$ cat src/rtl/circ_shift_reg_16bits_pkg.sv
// Shared constants for the rotating pattern generator: default length and
// reference waveforms.
package circ_shift_reg_16bits_pkg;

  localparam int DEF_WIDTH = 16;

  // 11 cycles high, 5 low
  localparam logic [DEF_WIDTH-1:0] PAT_11_5 = 16'hFFE0;
  // single one-cycle pulse every 16 clocks
  localparam logic [DEF_WIDTH-1:0] PAT_1_15 = 16'h8000;

endpackage

$ cat src/rtl/circ_shift_reg_16bits.sv
// Parallel-load circular shift register; the MSB is the serial output, so a
// loaded pattern becomes a periodic pulse/gap waveform of period WIDTH.
module circ_shift_reg_16bits
  import circ_shift_reg_16bits_pkg::*;
#(
  parameter int WIDTH       = DEF_WIDTH,
  parameter bit ROTATE_LEFT = 1'b1
) (
  input  logic             clock,
  input  logic             reset_n,
  input  logic             load,
  input  logic [WIDTH-1:0] load_in,
  output logic             shift_out,
  output logic [WIDTH-1:0] q
);

  logic [WIDTH-1:0] pat_q;
  logic [WIDTH-1:0] pat_d;
  logic [WIDTH-1:0] rot_w;

  generate
    if (ROTATE_LEFT) begin : g_rot_left
      assign rot_w = {pat_q[WIDTH-2:0], pat_q[WIDTH-1]};
    end else begin : g_rot_right
      assign rot_w = {pat_q[0], pat_q[WIDTH-1:1]};
    end
  endgenerate

  // Load wins over rotate; load_in is not looked at unless load is high.
  always_comb begin
    pat_d = rot_w;
    if (load) begin
      pat_d = load_in;
    end
  end

  always_ff @(posedge clock or negedge reset_n) begin
    if (!reset_n) begin
      pat_q <= '0;
    end else begin
      pat_q <= pat_d;
    end
  end

  assign shift_out = pat_q[WIDTH-1];
  assign q         = pat_q;

endmodule

$ cat config.mk
export PLATFORM = ihp-sg13g2
export DESIGN_NAME = circ_shift_reg_16bits
export DESIGN_NICKNAME = d
export VERILOG_FILES = /design/src/rtl/circ_shift_reg_16bits_pkg.sv /design/src/rtl/circ_shift_reg_16bits.sv
export SDC_FILE = /design/constraint.sdc
export NUM_CORES = 1
export LEC_CHECK = 0
export BUFFER_PORTS_ARGS = -buffer_cell sg13g2_buf_2
export CAP_MARGIN = 15
export CORE_AREA = 20 20 83 86
export DETAILED_ROUTE_END_ITERATION = 12
export DIE_AREA = 0 0 103 106
export GPL_TIMING_DRIVEN = 0
export HOLD_SLACK_MARGIN = 0.15
export PLACE_DENSITY_LB_ADDON = 0.12
export SYNTH_ARGS = -nofsm -noshare
export SYNTH_HDL_FRONTEND = slang
export SYNTH_SLANG_ARGS = --single-unit
export TNS_END_PERCENT = 50
$ cat constraint.sdc
create_clock -name clock -period 0.8 [get_ports clock]
set_input_delay 0.04 -clock clock [delete_from_list [all_inputs] [get_ports clock]]
set_output_delay 0.04 -clock clock [all_outputs]
set_load 0.01 [all_outputs]
$ cat ihp-sg13g2_excerpts/config.mk
# From ihp-sg13g2/config.mk (excerpt)
# A value set with ?= is a default, which the design's own settings replace.
export DONT_USE_CELLS += \
sg13g2_lgcp_1 \
sg13g2_sighold \
sg13g2_slgcp_1 \
sg13g2_dfrbp_2
export IO_PLACER_V ?= Metal2
export IO_PLACER_H ?= Metal3
export MIN_ROUTING_LAYER    ?= Metal2
export MAX_ROUTING_LAYER    ?= Metal5
$ cat ihp-sg13g2_excerpts/tech.lef
# From ihp-sg13g2/lef/sg13g2_tech.lef (excerpt)
LAYER Metal1
  TYPE ROUTING ;
  DIRECTION HORIZONTAL ;
  PITCH 0.42 ;
  WIDTH 0.16 ;
END Metal1
LAYER Metal2
  TYPE ROUTING ;
  DIRECTION VERTICAL ;
  PITCH 0.48 ;
  WIDTH 0.20 ;
END Metal2
LAYER Metal3
  TYPE ROUTING ;
  DIRECTION HORIZONTAL ;
  PITCH 0.42 ;
  WIDTH 0.20 ;
END Metal3
LAYER Metal4
  TYPE ROUTING ;
  DIRECTION VERTICAL ;
  PITCH 0.48 ;
  WIDTH 0.20 ;
END Metal4
LAYER Metal5
  TYPE ROUTING ;
  DIRECTION HORIZONTAL ;
  PITCH 0.42 ;
  WIDTH 0.20 ;
END Metal5
# From ihp-sg13g2/lef/sg13g2_stdcell.lef (excerpt)
SITE CoreSite
  CLASS CORE ;
  SIZE 0.48 BY 3.78 ;
END CoreSite
$ cat ihp-sg13g2_excerpts/setRC.tcl
# From ihp-sg13g2/setRC.tcl (excerpt)
# Resistance in kohm and capacitance in pF, per um of wire. Final timing uses extracted values instead.
set_layer_rc -layer Metal2 -resistance 2.53519E-03 -capacitance 1.69121E-04
set_layer_rc -layer Metal3 -resistance 1.54329E-03 -capacitance 1.82832E-04
set_layer_rc -layer Metal4 -resistance 6.31424E-04 -capacitance 1.66454E-04
set_layer_rc -layer Metal5 -resistance 6.84051E-04 -capacitance 8.57431E-05
set_wire_rc -signal -resistance 2.07259E-03 -capacitance 1.73072E-04
set_wire_rc -clock -resistance 2.48603E-03 -capacitance 1.44812E-04
$ cat ihp-sg13g2_excerpts/cells.lib
/* An excerpt, not the whole library; the values are those that the flow read. It holds, for a
   selection of cell families, the type with the most instances after synthesis of the first run. It
   also covers part of the worst setup path after synthesis of the first run. Delay tables are given
   for some arcs of that path. Other cells, attributes and tables are omitted. */
/* ihp-sg13g2/lib/sg13g2_stdcell_typ_1p20V_25C.lib */
library (sg13g2_stdcell_typ_1p20V_25C) {
  delay_model : table_lookup;
  capacitive_load_unit (1,pf);
  leakage_power_unit : "1pW";
  time_unit : "1ns";
  voltage_unit : "1V";
  input_threshold_pct_fall : 50;
  input_threshold_pct_rise : 50;
  nom_temperature : 25;
  nom_voltage : 1.2;
  output_threshold_pct_fall : 50;
  output_threshold_pct_rise : 50;
  slew_lower_threshold_pct_fall : 20;
  slew_lower_threshold_pct_rise : 20;
  slew_upper_threshold_pct_fall : 80;
  slew_upper_threshold_pct_rise : 80;
  operating_conditions (sg13g2_stdcell_typ_1p20V_25C) {
    process : 1;
    temperature : 25;
    voltage : 1.2;
  }
  lu_table_template (TIMING_DELAY_7x7ds1) {
    variable_1 : input_net_transition;
    variable_2 : total_output_net_capacitance;
  }
  cell (sg13g2_buf_16) {
    area : 45.36;
    cell_leakage_power : 1385.39;
    pin (X) {
      direction : "output";
      function : "A";
      max_capacitance : 4.8;
    }
    pin (A) {
      direction : "input";
      capacitance : 0.0170499;
      rise_capacitance : 0.0173358;
      fall_capacitance : 0.016764;
    }
  }
  cell (sg13g2_dfrbpq_1) {
    area : 48.9888;
    cell_leakage_power : 510.516;
    pin (Q) {
      direction : "output";
      function : "IQ";
      max_capacitance : 0.3;
      timing () {
        related_pin : "CLK";
        timing_sense : non_unate;
        timing_type : rising_edge;
        cell_fall (TIMING_DELAY_7x7ds1) {
          index_1 ("0.0186, 0.0966, 0.174, 0.3294, 0.6408, 1.263, 2.5074");
          index_2 ("0.001, 0.0234, 0.039, 0.0648, 0.108, 0.18, 0.3");
          values ( \
            "0.154285, 0.209118, 0.243731, 0.300859, 0.396453, 0.555453, 0.820278", \
            "0.191894, 0.246853, 0.281603, 0.338701, 0.434144, 0.593605, 0.857955", \
            "0.217177, 0.272107, 0.306819, 0.363899, 0.459339, 0.618299, 0.883161", \
            "0.253708, 0.308658, 0.343414, 0.400468, 0.495945, 0.654813, 0.919667", \
            "0.304544, 0.359502, 0.394272, 0.451322, 0.546755, 0.705678, 0.97054", \
            "0.373717, 0.428682, 0.463415, 0.520528, 0.615938, 0.774976, 1.03977", \
            "0.460282, 0.51517, 0.549932, 0.607023, 0.702482, 0.861511, 1.12629" \
          );
        }
      }
    }
    pin (CLK) {
      direction : "input";
      capacitance : 0.00276968;
      rise_capacitance : 0.00296935;
      fall_capacitance : 0.00253673;
    }
    pin (D) {
      direction : "input";
      capacitance : 0.00141962;
      rise_capacitance : 0.00140953;
      fall_capacitance : 0.00142972;
    }
    pin (RESET_B) {
      direction : "input";
      capacitance : 0.00508666;
      rise_capacitance : 0.00509659;
      fall_capacitance : 0.00507838;
    }
    ff (IQ,IQN) {
      clear : "RESET_B'";
      clocked_on : "CLK";
      next_state : "D";
    }
  }
  cell (sg13g2_mux2_1) {
    area : 18.144;
    cell_leakage_power : 246.339;
    pin (X) {
      direction : "output";
      function : "(!S*A0)+(S*A1)";
      max_capacitance : 0.3;
    }
    pin (A0) {
      direction : "input";
      capacitance : 0.00278055;
      rise_capacitance : 0.00282301;
      fall_capacitance : 0.00273808;
    }
    pin (A1) {
      direction : "input";
      capacitance : 0.00288461;
      rise_capacitance : 0.0029269;
      fall_capacitance : 0.00284232;
    }
    pin (S) {
      direction : "input";
      capacitance : 0.00505031;
      rise_capacitance : 0.00509659;
      fall_capacitance : 0.00500403;
    }
  }
  cell (sg13g2_mux2_2) {
    area : 19.9584;
    pin (X) {
      direction : "output";
      function : "(!S*A0)+(S*A1)";
      max_capacitance : 0.6;
      timing () {
        related_pin : "A0";
        timing_sense : positive_unate;
        timing_type : combinational;
        cell_fall (TIMING_DELAY_7x7ds1) {
          index_1 ("0.0186, 0.0966, 0.174, 0.3294, 0.6408, 1.263, 2.5074");
          index_2 ("0.001, 0.0468, 0.078, 0.1296, 0.216, 0.36, 0.6");
          values ( \
            "0.117344, 0.205617, 0.244768, 0.304757, 0.401746, 0.561746, 0.827735", \
            "0.150593, 0.239095, 0.278648, 0.338579, 0.435648, 0.595608, 0.862106", \
            "0.178231, 0.268842, 0.30834, 0.368692, 0.465879, 0.625767, 0.892101", \
            "0.221289, 0.316626, 0.357023, 0.417799, 0.515155, 0.675228, 0.941223", \
            "0.284356, 0.389728, 0.431096, 0.492923, 0.590769, 0.751275, 1.01732", \
            "0.367454, 0.490931, 0.535836, 0.59984, 0.696788, 0.857342, 1.12393", \
            "0.484498, 0.627835, 0.678827, 0.747027, 0.847704, 1.00781, 1.27385" \
          );
        }
      }
    }
    pin (A0) {
      direction : "input";
      capacitance : 0.00277208;
      rise_capacitance : 0.00281155;
      fall_capacitance : 0.0027326;
    }
    pin (A1) {
      direction : "input";
      capacitance : 0.00287527;
      rise_capacitance : 0.00291488;
      fall_capacitance : 0.00283566;
    }
    pin (S) {
      direction : "input";
      capacitance : 0.00504218;
      rise_capacitance : 0.0050886;
      fall_capacitance : 0.00499575;
    }
  }
}
# Yosys cells after proc, flatten, opt, wreduce, memory -nomap -nowiden
# Index checks and enable logic that the tools add are counted.
# classes
muxes	1
# ops
cell	n
$mux W16	1
# word_totals
reg_bits	16

# Logic depth before layout (Yosys ltp)
# Gate-level depths: netlist of the first run.
# depth
depth_word	1
mapped_depth	3
mapped_depth_nobuf	1

# Worst setup path before layout of the first run
# OpenSTA, ideal clock, no wires.
# synth_timing
path_kind	reg2reg
start	register pat_q[15] (netlist: q[15])
end	register pat_q[0] (netlist: q[0])
required_time_ns	0.677
stages_incl_launch_ff	2
path_buffers	0
t_arrival_ns	0.313
setup_slack_ns	0.364
cell_sequence	dfrbpq_1 -> mux2_2
# synth_via
elab_chain_len	1
# synth_lines
item	line	rtl
start: declaration	circ_shift_reg_16bits.sv:17	logic [WIDTH-1:0] pat_q;
start signal: assignment	circ_shift_reg_16bits.sv:41	pat_q <= pat_d;
$mux W16	circ_shift_reg_16bits.sv:32	if (load) begin
net pat_d[0]	circ_shift_reg_16bits.sv:18	logic [WIDTH-1:0] pat_d;
# The timed path passes the listed nets, and every way through them passes these cells.

# Worst setup path in the final report of the first run
# layout_timing
start	input load
end	register pat_q[2] (netlist: q[2])
# layout_via
elab_chain_len	1
# layout_lines
item	line	rtl
start: declaration	circ_shift_reg_16bits.sv:11	input logic load,
$mux W16	circ_shift_reg_16bits.sv:32	
net pat_d[2]	circ_shift_reg_16bits.sv:18	
# The timed path passes the listed nets, and every way through them passes these cells.

# Use of the excerpt's cells after synthesis of the first run
# synth_cell_usage
cell_type	n	total_area_um2
dfrbpq_1	16	783.8
mux2_1	10	181.4
mux2_2	6	119.8
buf_16	2	90.7
types not in the excerpt (1)	1	7.3
all cells	35	1183.0

# Slew, load and delay along the worst setup path after synthesis of the first run
# OpenSTA, ideal clock, no wires.
# synth_launch
path_kind	reg2reg
launch_clk_at_ns	0.0000
# synth_path_arcs
cell_type	arc	edges	in_slew_ns	output_load_pF	cell_delay_ns
dfrbpq_1	CLK -> Q	rise -> fall	0.0000	0.0150	0.1795
mux2_2	A0 -> X	fall -> fall	0.0545	0.0014	0.1335
# synth_capture
t_arrival_ns	0.3130
required_time_ns	0.6770
setup_slack_ns	0.3640

==> flow_summary.toml, run 1 <==
[yosys]
syn_nets = 54
ys_seq_area_frac = 0.663
synthFlopType = "dfrbpq_1"
netlist_area_sq_um = 1180
synth_top_area_share = 0.663
synth_common_cells = "16 x dfrbpq_1, 10 x mux2_1, 6 x mux2_2"
yosys_warnings = 1
syn_avg_cell_area_sq_um = 33.8
synthTopCellsByArea = "dfrbpq_1 66%, mux2_1 15%, mux2_2 10%"
synth-seq-cells = 16
yosysMostFrequentCell = "dfrbpq_1"
synth.largest_area_cell = "dfrbpq_1"
synth.distinct_cells = 5
syn_inst = 35

[layout]
seq_area_sq_um = 784
diodes = 0
nFillCells = 217
syn_to_final_growth_pct = 56.6
drive_gt1_frac = 0.495
multi_input_area_sq_um = 301
largest_reg_flops = 16
nets = 116

[placement]
dp_hpwl_mm = 1.88
finalWeightedCongestion = 0.534
place.port_buffers = 34
place_worst_setup_slack_ns = 0.0757

[worst_setup_path]
cp.depth = 3
cp_cell_sequence = "buf_16 > dlygate4sd3_1 > mux2_2"
arrival_ns = 0.78
ff2ff_path_depth = 1
timing.critical_path.slowest_cell_delay_ns = 0.47
crit_path_end_kind = "flip-flop"
slowest_stage = "dlygate4sd3_1"
critPathMaxFanout = 6
crit_type = "primary input to flip-flop"
required_ns = 0.86
path_buf_inv = 2
start_kind = "primary input"
path_delay_family = "buffers and inverters"

[routing]
avgViaCountPerCell = 4.72
ant_nets = 0
drc = 0
wl_mm = 2.45
drt_first_pass_iters = 2
num_vias = 448
drt_iter0_markers = 3
wl_per_cell_um = 25.7

[timing]
rsz0062_at_grt = "false"
clock_skew_ns = 0.00401
timing.hold.ws_ns = 0.266
tightestPinTransition_ns = 0.225
fin_crit_ns = 0.719
slew_violations = 0
hold_viol_final = 0
setup_violations = 0
setup_slack_ns = 0.0810
max_slew_margin = 0.910
fmax_mhz = 1390
period_share = 0.899
drv_fanout = 0
tns_ns = 0

[floorplan]
core_sq_um = 3770
die_x_um = 103
row_count = 16
start_util = 0.313
pin_count = 36
num_tap_cells = 0
die_area_sq_um = 10900
die_h_um = 106

[power_and_ir_drop]
clockPowerShare = 0.164
power_frac_comb = 0.154
p_per_area_nw_per_um2 = 927
p_sw_frac = 0.154
seqPwrFrac = 0.682
p_sw_uw = 264
p_int_mw = 1.45
power_leakage_nw = 136
ir_drop_v = 0.00781

[clock_tree]
cts_sinks = 16
cts_root_buffer = "buf_2"
clock_latency_ns = 0.18
h-tree-depth = 2
cts.repair.resized = 0
cts_tree = "built"
cts_max_path_buffers = 2
postCtsHoldBufs = 18
cts_setup_buffers = 0
path_clk_slew_ns = 0.05
cts_inserted_buffers = 5

[global_routing]
grt_pass1_vias = 527
grt-ovfl-total = 0
grt_antenna_before_repair = 0
groute.usage.overall = 0.0334
grt_max_degree = 9
grt_pass1_wl_mm = 3.51

[min_path]
min_path_type = "primary input to async pin"

[flow_run]
max_cap_viol_count = 0

[status]
outcome = "completed"
-- metrics by stage --
stage	instances	util	instance area, sq um	power (mW)
after floorplan	35	-	1180	1.29
after global placement	69	0.395	1490	1.40
after detailed placement	72	0.401	1510	1.40
after CTS	95	0.491	1850	1.74
after global routing	95	0.491	1850	1.79
final	95	0.491	1850	1.72
-- power groups by stage --
stage | combinational, mW | clock, mW | sequential [mW]
finish | 0.265 | 0.282 | 1.17
global route | 0.287 | 0.329 | 1.18
CTS | 0.272 | 0.299 | 1.17
detailed placement | 0.219 | 0 | 1.18
global placement | 0.216 | 0 | 1.18
floorplan | 0.0874 | 0 | 1.20
-- path summary, 6_finish.rpt --
| path | from | to | slack [ns] |
|---|---|---|---|
| min | reset_n | q[7]$_DFF_PN0_ | 0.27 |
| max reg2reg | q[15]$_DFF_PN0_ | q[0]$_DFF_PN0_ | 0.37 |
| max in group asynchronous | reset_n | q[4]$_DFF_PN0_ | 0.50 |
| max | load | q[2]$_DFF_PN0_ | 0.08 |
| min in group clock | q[5]$_DFF_PN0_ | q[6]$_DFF_PN0_ | 0.32 |
| min reg2reg | q[5]$_DFF_PN0_ | q[6]$_DFF_PN0_ | 0.32 |
-- layout by cell type (no fill, tap or decap) --
cell type      netlist  final
dlygate4sd3_1        0     18
mux2_1              10     10
buf_1                1      4
mux2_2               6      6
dfrbpq_1            16     16
buf_2                0     39
buf_16               2      2
-- kinds of logic after synthesis --
family	synth area share
buf+inv	0.0828
flops	0.663
mux	0.255
-- cell type report --
type                       instances  share of cell area
sequential                        16               0.423
clock buffer                       5              0.0245
buffer                             3              0.0529
multi-input combinational         16               0.163
timing repair buffer              55               0.337
-- per-layer routing --
layer / vias to the layer above / GRT usage / wire, um
Metal1: 254 / - / -
Metal2: 194 / 0.0657 / 1120
Metal3: 0 / 0.0671 / 1330
Metal4: 0 / 0 / 0
Metal5: - / 0 / 0
(Power assumes the default switching activity.)
==> run 2, diff against run 1 <==
- clock period: 0.8 -> 0.9 ns (I/O delays scaled with it)
==> flow_summary.toml, run 2 (synthesized netlist as in run 1, its figures left out) <==
[clock_tree]
cts_sinks = 16
cts.repair.resized = 0
h-tree-depth = 2
cts_root_buffer = "buf_2"
clock_latency_ns = 0.18
cts_tree = "built"
path_clk_slew_ns = 0.05
cts_max_path_buffers = 2
cts_inserted_buffers = 5

[worst_setup_path]
crit_path_end_kind = "flip-flop"
critPathMaxFanout = 1
arrival_ns = 0.96
path_buf_inv = 3
slowest_stage = "dlygate4sd3_1"
cp_cell_sequence = "dlygate4sd3_1 > buf_2 > mux2_1 > dlygate4sd3_1"
timing.critical_path.slowest_cell_delay_ns = 0.37
required_ns = 0.96
path_delay_family = "buffers and inverters"
crit_type = "primary input to flip-flop"
start_kind = "primary input"
crit_path_frequent_cell = "dlygate4sd3_1"

[timing]
drv_fanout = 0
fmax_mhz = 1120
clock_skew_ns = 0.00401
tightestPinTransition_ns = 0.224
tns_ns = 0
rsz0062_at_grt = "false"
max_slew_margin = 0.911
slew_violations = 0
period_share = 0.994
setup_slack_ns = 0.00551
setup_violations = 0
fin_crit_ns = 0.894
hold_viol_final = 0

[layout]
drive_gt1_frac = 0.490
final_cell_mix = "39 x buf_2, 19 x dlygate4sd3_1, 16 x dfrbpq_1"
diodes = 0
layout_commonest_cell = "buf_2"
largest_reg_flops = 16
final_area_sq_um = 1870
syn_to_final_growth_pct = 58.0
nets = 117

[power_and_ir_drop]
ir_drop_v = 0.00694
power_frac_comb = 0.159
power_leakage_nw = 135
clockPowerShare = 0.163
p_sw_frac = 0.154
p_per_area_nw_per_um2 = 822
seqPwrFrac = 0.678
p_int_mw = 1.30
p_sw_uw = 236

[status]
outcome = "completed"

[routing]
avgViaCountPerCell = 4.67
wl_mm = 2.47
drt_iter0_markers = 3
metal3_length_mm = 1.33
drt_first_pass_iters = 2
ant_nets = 0
topRoutingLayerUsed = "Metal3"
wl_per_cell_um = 25.7
num_vias = 448
wl_metal4_um = 0
drc = 0
route.layer.metal2.wl_mm = 1.14

[placement]
finalWeightedCongestion = 0.534
place_worst_setup_slack_ns = 0.171
dpl-instance-area_sq_um = 1510
dp_hpwl_mm = 1.88
place.port_buffers = 34

[global_routing]
grt_antenna_before_repair = 0
grt_pass1_wl_mm = 3.51
groute.usage.overall = 0.0334
grt_max_degree = 9
grt_pass1_vias = 520
grt-ovfl-total = 0

[flow_run]
max_cap_viol_count = 0

[floorplan]
pin_count = 36
core_sq_um = 3770
die_area_sq_um = 10900
row_count = 16
num_tap_cells = 0
start_util = 0.313
die_h_um = 106
die_x_um = 103

[min_path]
min_path_type = "primary input to async pin"
[run 2: cell types whose count changed in the layout (fill, tap and decap cells not counted)]
| cell | change |
|---|---|
| dlygate4sd3_1 | +1 |
[run 2: area by class of cell]
class                      count  area [sq um]
timing repair buffer          56           640
multi-input combinational     16           301
clock buffer                   5          45.4
buffer                         3          98.0
sequential                    16           784
fill                         218          1910
[run 2: per-stage QoR]
step	total power, mW	hold WS (ns)	utilization	std cells
3_3_place_gp	1.24	0.234	0.395	69
6_report	1.54	0.279	0.495	96
5_1_grt	1.60	0.280	0.495	96
4_1_cts	1.56	0.285	0.495	96
2_1_floorplan	1.14	0.142	-	35
3_5_place_dp	1.25	0.234	0.401	72
[run 2: timing repair]
item	in CTS	in global routing
setup buffers	0	0
endpoints found under the hold margin	16	0
hold buffers	19	0
[run 2: power groups by stage]
stage | clock (mW) | sequential (mW) | combinational, mW
floorplan | 0 | 1.06 | 0.0777
global placement | 0 | 1.05 | 0.192
detailed placement | 0 | 1.05 | 0.195
CTS | 0.266 | 1.04 | 0.250
global route | 0.293 | 1.05 | 0.263
finish | 0.250 | 1.04 | 0.244
[run 2: routing by layer]
metal	up-vias	GRT usage
Metal1	256	-
Metal2	192	0.0662
Metal3	0	0.0668
Metal4	0	0
Metal5	-	0
[run 2: worst paths after layout]
path | start | endpoint | slack (ns) | cells after the start
max | load_in[8] | q[8]$_DFF_PN0_ | 0.006 | 4
min reg2reg | q[5]$_DFF_PN0_ | q[6]$_DFF_PN0_ | 0.32 | 1
max reg2reg | q[7]$_DFF_PN0_ | q[8]$_DFF_PN0_ | 0.12 | 2
min | reset_n | q[9]$_DFF_PN0_ | 0.28 | 2
min in group clock | q[5]$_DFF_PN0_ | q[6]$_DFF_PN0_ | 0.32 | 1
max in group asynchronous | reset_n | q[4]$_DFF_PN0_ | 0.59 | 2
==> run 3, diff against run 2 <==
- PLACE_DENSITY: unset -> 0.65
- PLACE_DENSITY_LB_ADDON: 0.12 -> unset
==> flow_summary.toml, run 3 (synthesized netlist as in run 1, its figures left out) <==
[timing]
timing.hold.ws_ns = 0.269
max_slew_margin = 0.912
drv_fanout = 0
setup_violations = 0
clock_skew_ns = 0.00678
fin_crit_ns = 0.892
tns_ns = 0
rsz0062_at_grt = "false"
tightestPinTransition_ns = 0.222
hold_viol_final = 0
period_share = 0.991
slew_violations = 0
fmax_mhz = 1120

[worst_setup_path]
path_delay_family = "buffers and inverters"
r2r_end = "q[9]$_DFF_PN0_"
crit_type = "primary input to flip-flop"
crit_path_frequent_cell = "dlygate4sd3_1"
path_buf_inv = 3
ff2ff_path_depth = 2
critPathMaxFanout = 1
timing.critical_path.slowest_cell_delay_ns = 0.37
cp.depth = 4
required_ns = 0.97
crit_path_end_kind = "flip-flop"
slowest_stage = "dlygate4sd3_1"
r2r-start = "q[8]$_DFF_PN0_"
start_kind = "primary input"
startpoint = "load_in[10]"
arrival_ns = 0.96
rrSetupSlack_ns = 0.12
cp_cell_sequence = "dlygate4sd3_1 > buf_2 > mux2_1 > dlygate4sd3_1"
crit_path_end = "q[10]$_DFF_PN0_"

[status]
outcome = "completed"

[clock_tree]
h-tree-depth = 2
cts_max_path_buffers = 2
cts_tree = "built"
path_clk_slew_ns = 0.05
cts_sinks = 16
clock_latency_ns = 0.18
cts_inserted_buffers = 5
cts_root_buffer = "buf_2"

[floorplan]
die_area_sq_um = 10900
die_x_um = 103
die_h_um = 106
row_count = 16
pin_count = 36
num_tap_cells = 0
start_util = 0.313
core_sq_um = 3770

[global_routing]
groute.usage.overall = 0.0378
grt_pass1_wl_mm = 4.01
grt_max_degree = 9
grt_pass1_vias = 542
grt_antenna_before_repair = 0
grt-ovfl-total = 0

[placement]
place.port_buffers = 34
finalWeightedCongestion = 0.509
dp_hpwl_mm = 1.98

[layout]
layout_commonest_cell = "buf_2"
nFillCells = 216
drive_gt1_frac = 0.485
final_cell_mix = "39 x buf_2, 20 x dlygate4sd3_1, 16 x dfrbpq_1"
diodes = 0
syn_to_final_growth_pct = 59.4
nets = 118
largest_reg_flops = 16

[routing]
num_vias = 462
avgViaCountPerCell = 4.76
ant_nets = 0
wl_mm = 2.79
drt_iter0_markers = 13
wl_per_cell_um = 28.7
drt_first_pass_iters = 3
drc = 0

[min_path]
min_path_type = "primary input to async pin"

[flow_run]
max_cap_viol_count = 0

[power_and_ir_drop]
ir_drop_v = 0.00563
p_per_area_nw_per_um2 = 822
power_leakage_nw = 135
-- run 3: cell count changes in the layout (fill, tap and decap cells not counted) --
cell	previous run	this run
dlygate4sd3_1	19	20
-- run 3: how the worst min path moves through the flow --
stage,endpoint,slack (ns),startpoint
global route,q[0]$_DFF_PN0_,0.27,reset_n
detailed placement,q[3]$_DFF_PN0_,0.24,load_in[3]
finish,q[0]$_DFF_PN0_,0.27,reset_n
global placement,q[4]$_DFF_PN0_,0.23,load_in[4]
CTS,q[0]$_DFF_PN0_,0.27,reset_n
floorplan,q[0]$_DFF_PN0_,0.14,reset_n
-- run 3: repair_timing --
item / in CTS / in global routing
hold buffers: 20 / 1
gates resized for setup: 0 / 0
hold endpoints to repair: 16 / 1
endpoints found under the setup margin: 0 / 1
setup buffers: 0 / 0
-- run 3: layer usage --
metal / vias to the layer above / track usage / wire length, um
Metal1: 258 / - / -
Metal2: 202 / 0.106 / 1680
Metal3: 2 / 0.0530 / 1100
Metal4: 0 / 0 / 1
Metal5: - / 0 / 0
-- run 3: layout make-up --
| cell class | instances | area, sq um | share of cell area |
|---|---|---|---|
| Clock buffer | 5 | 45.4 | 0.0241 |
| Buffer | 3 | 98.0 | 0.0520 |
| Sequential cell | 16 | 784 | 0.416 |
| Multi-Input combinational cell | 16 | 301 | 0.160 |
| Timing Repair Buffer | 57 | 657 | 0.348 |
-- run 3: power by group --
part | switching (mW) | total [mW] | internal, mW
clock | 0.147 | 0.256 | 0.110
sequential | 0.0234 | 1.04 | 1.02
combinational | 0.0778 | 0.249 | 0.172
total | 0.248 | 1.55 | 1.30
-- run 3: per-stage QoR --
step           total power, mW  cell area [sq um]  setup WS (ns)  std cells  utilization
6_report                  1.55               1890        0.00793         97        0.500
5_1_grt                   1.62               1890         0.0138         97        0.500
4_1_cts                   1.57               1890         0.0137         97        0.500
3_5_place_dp              1.25               1510          0.172         72        0.401
3_3_place_gp              1.24               1490          0.443         69        0.395
2_1_floorplan             1.14               1180          0.464         35            -
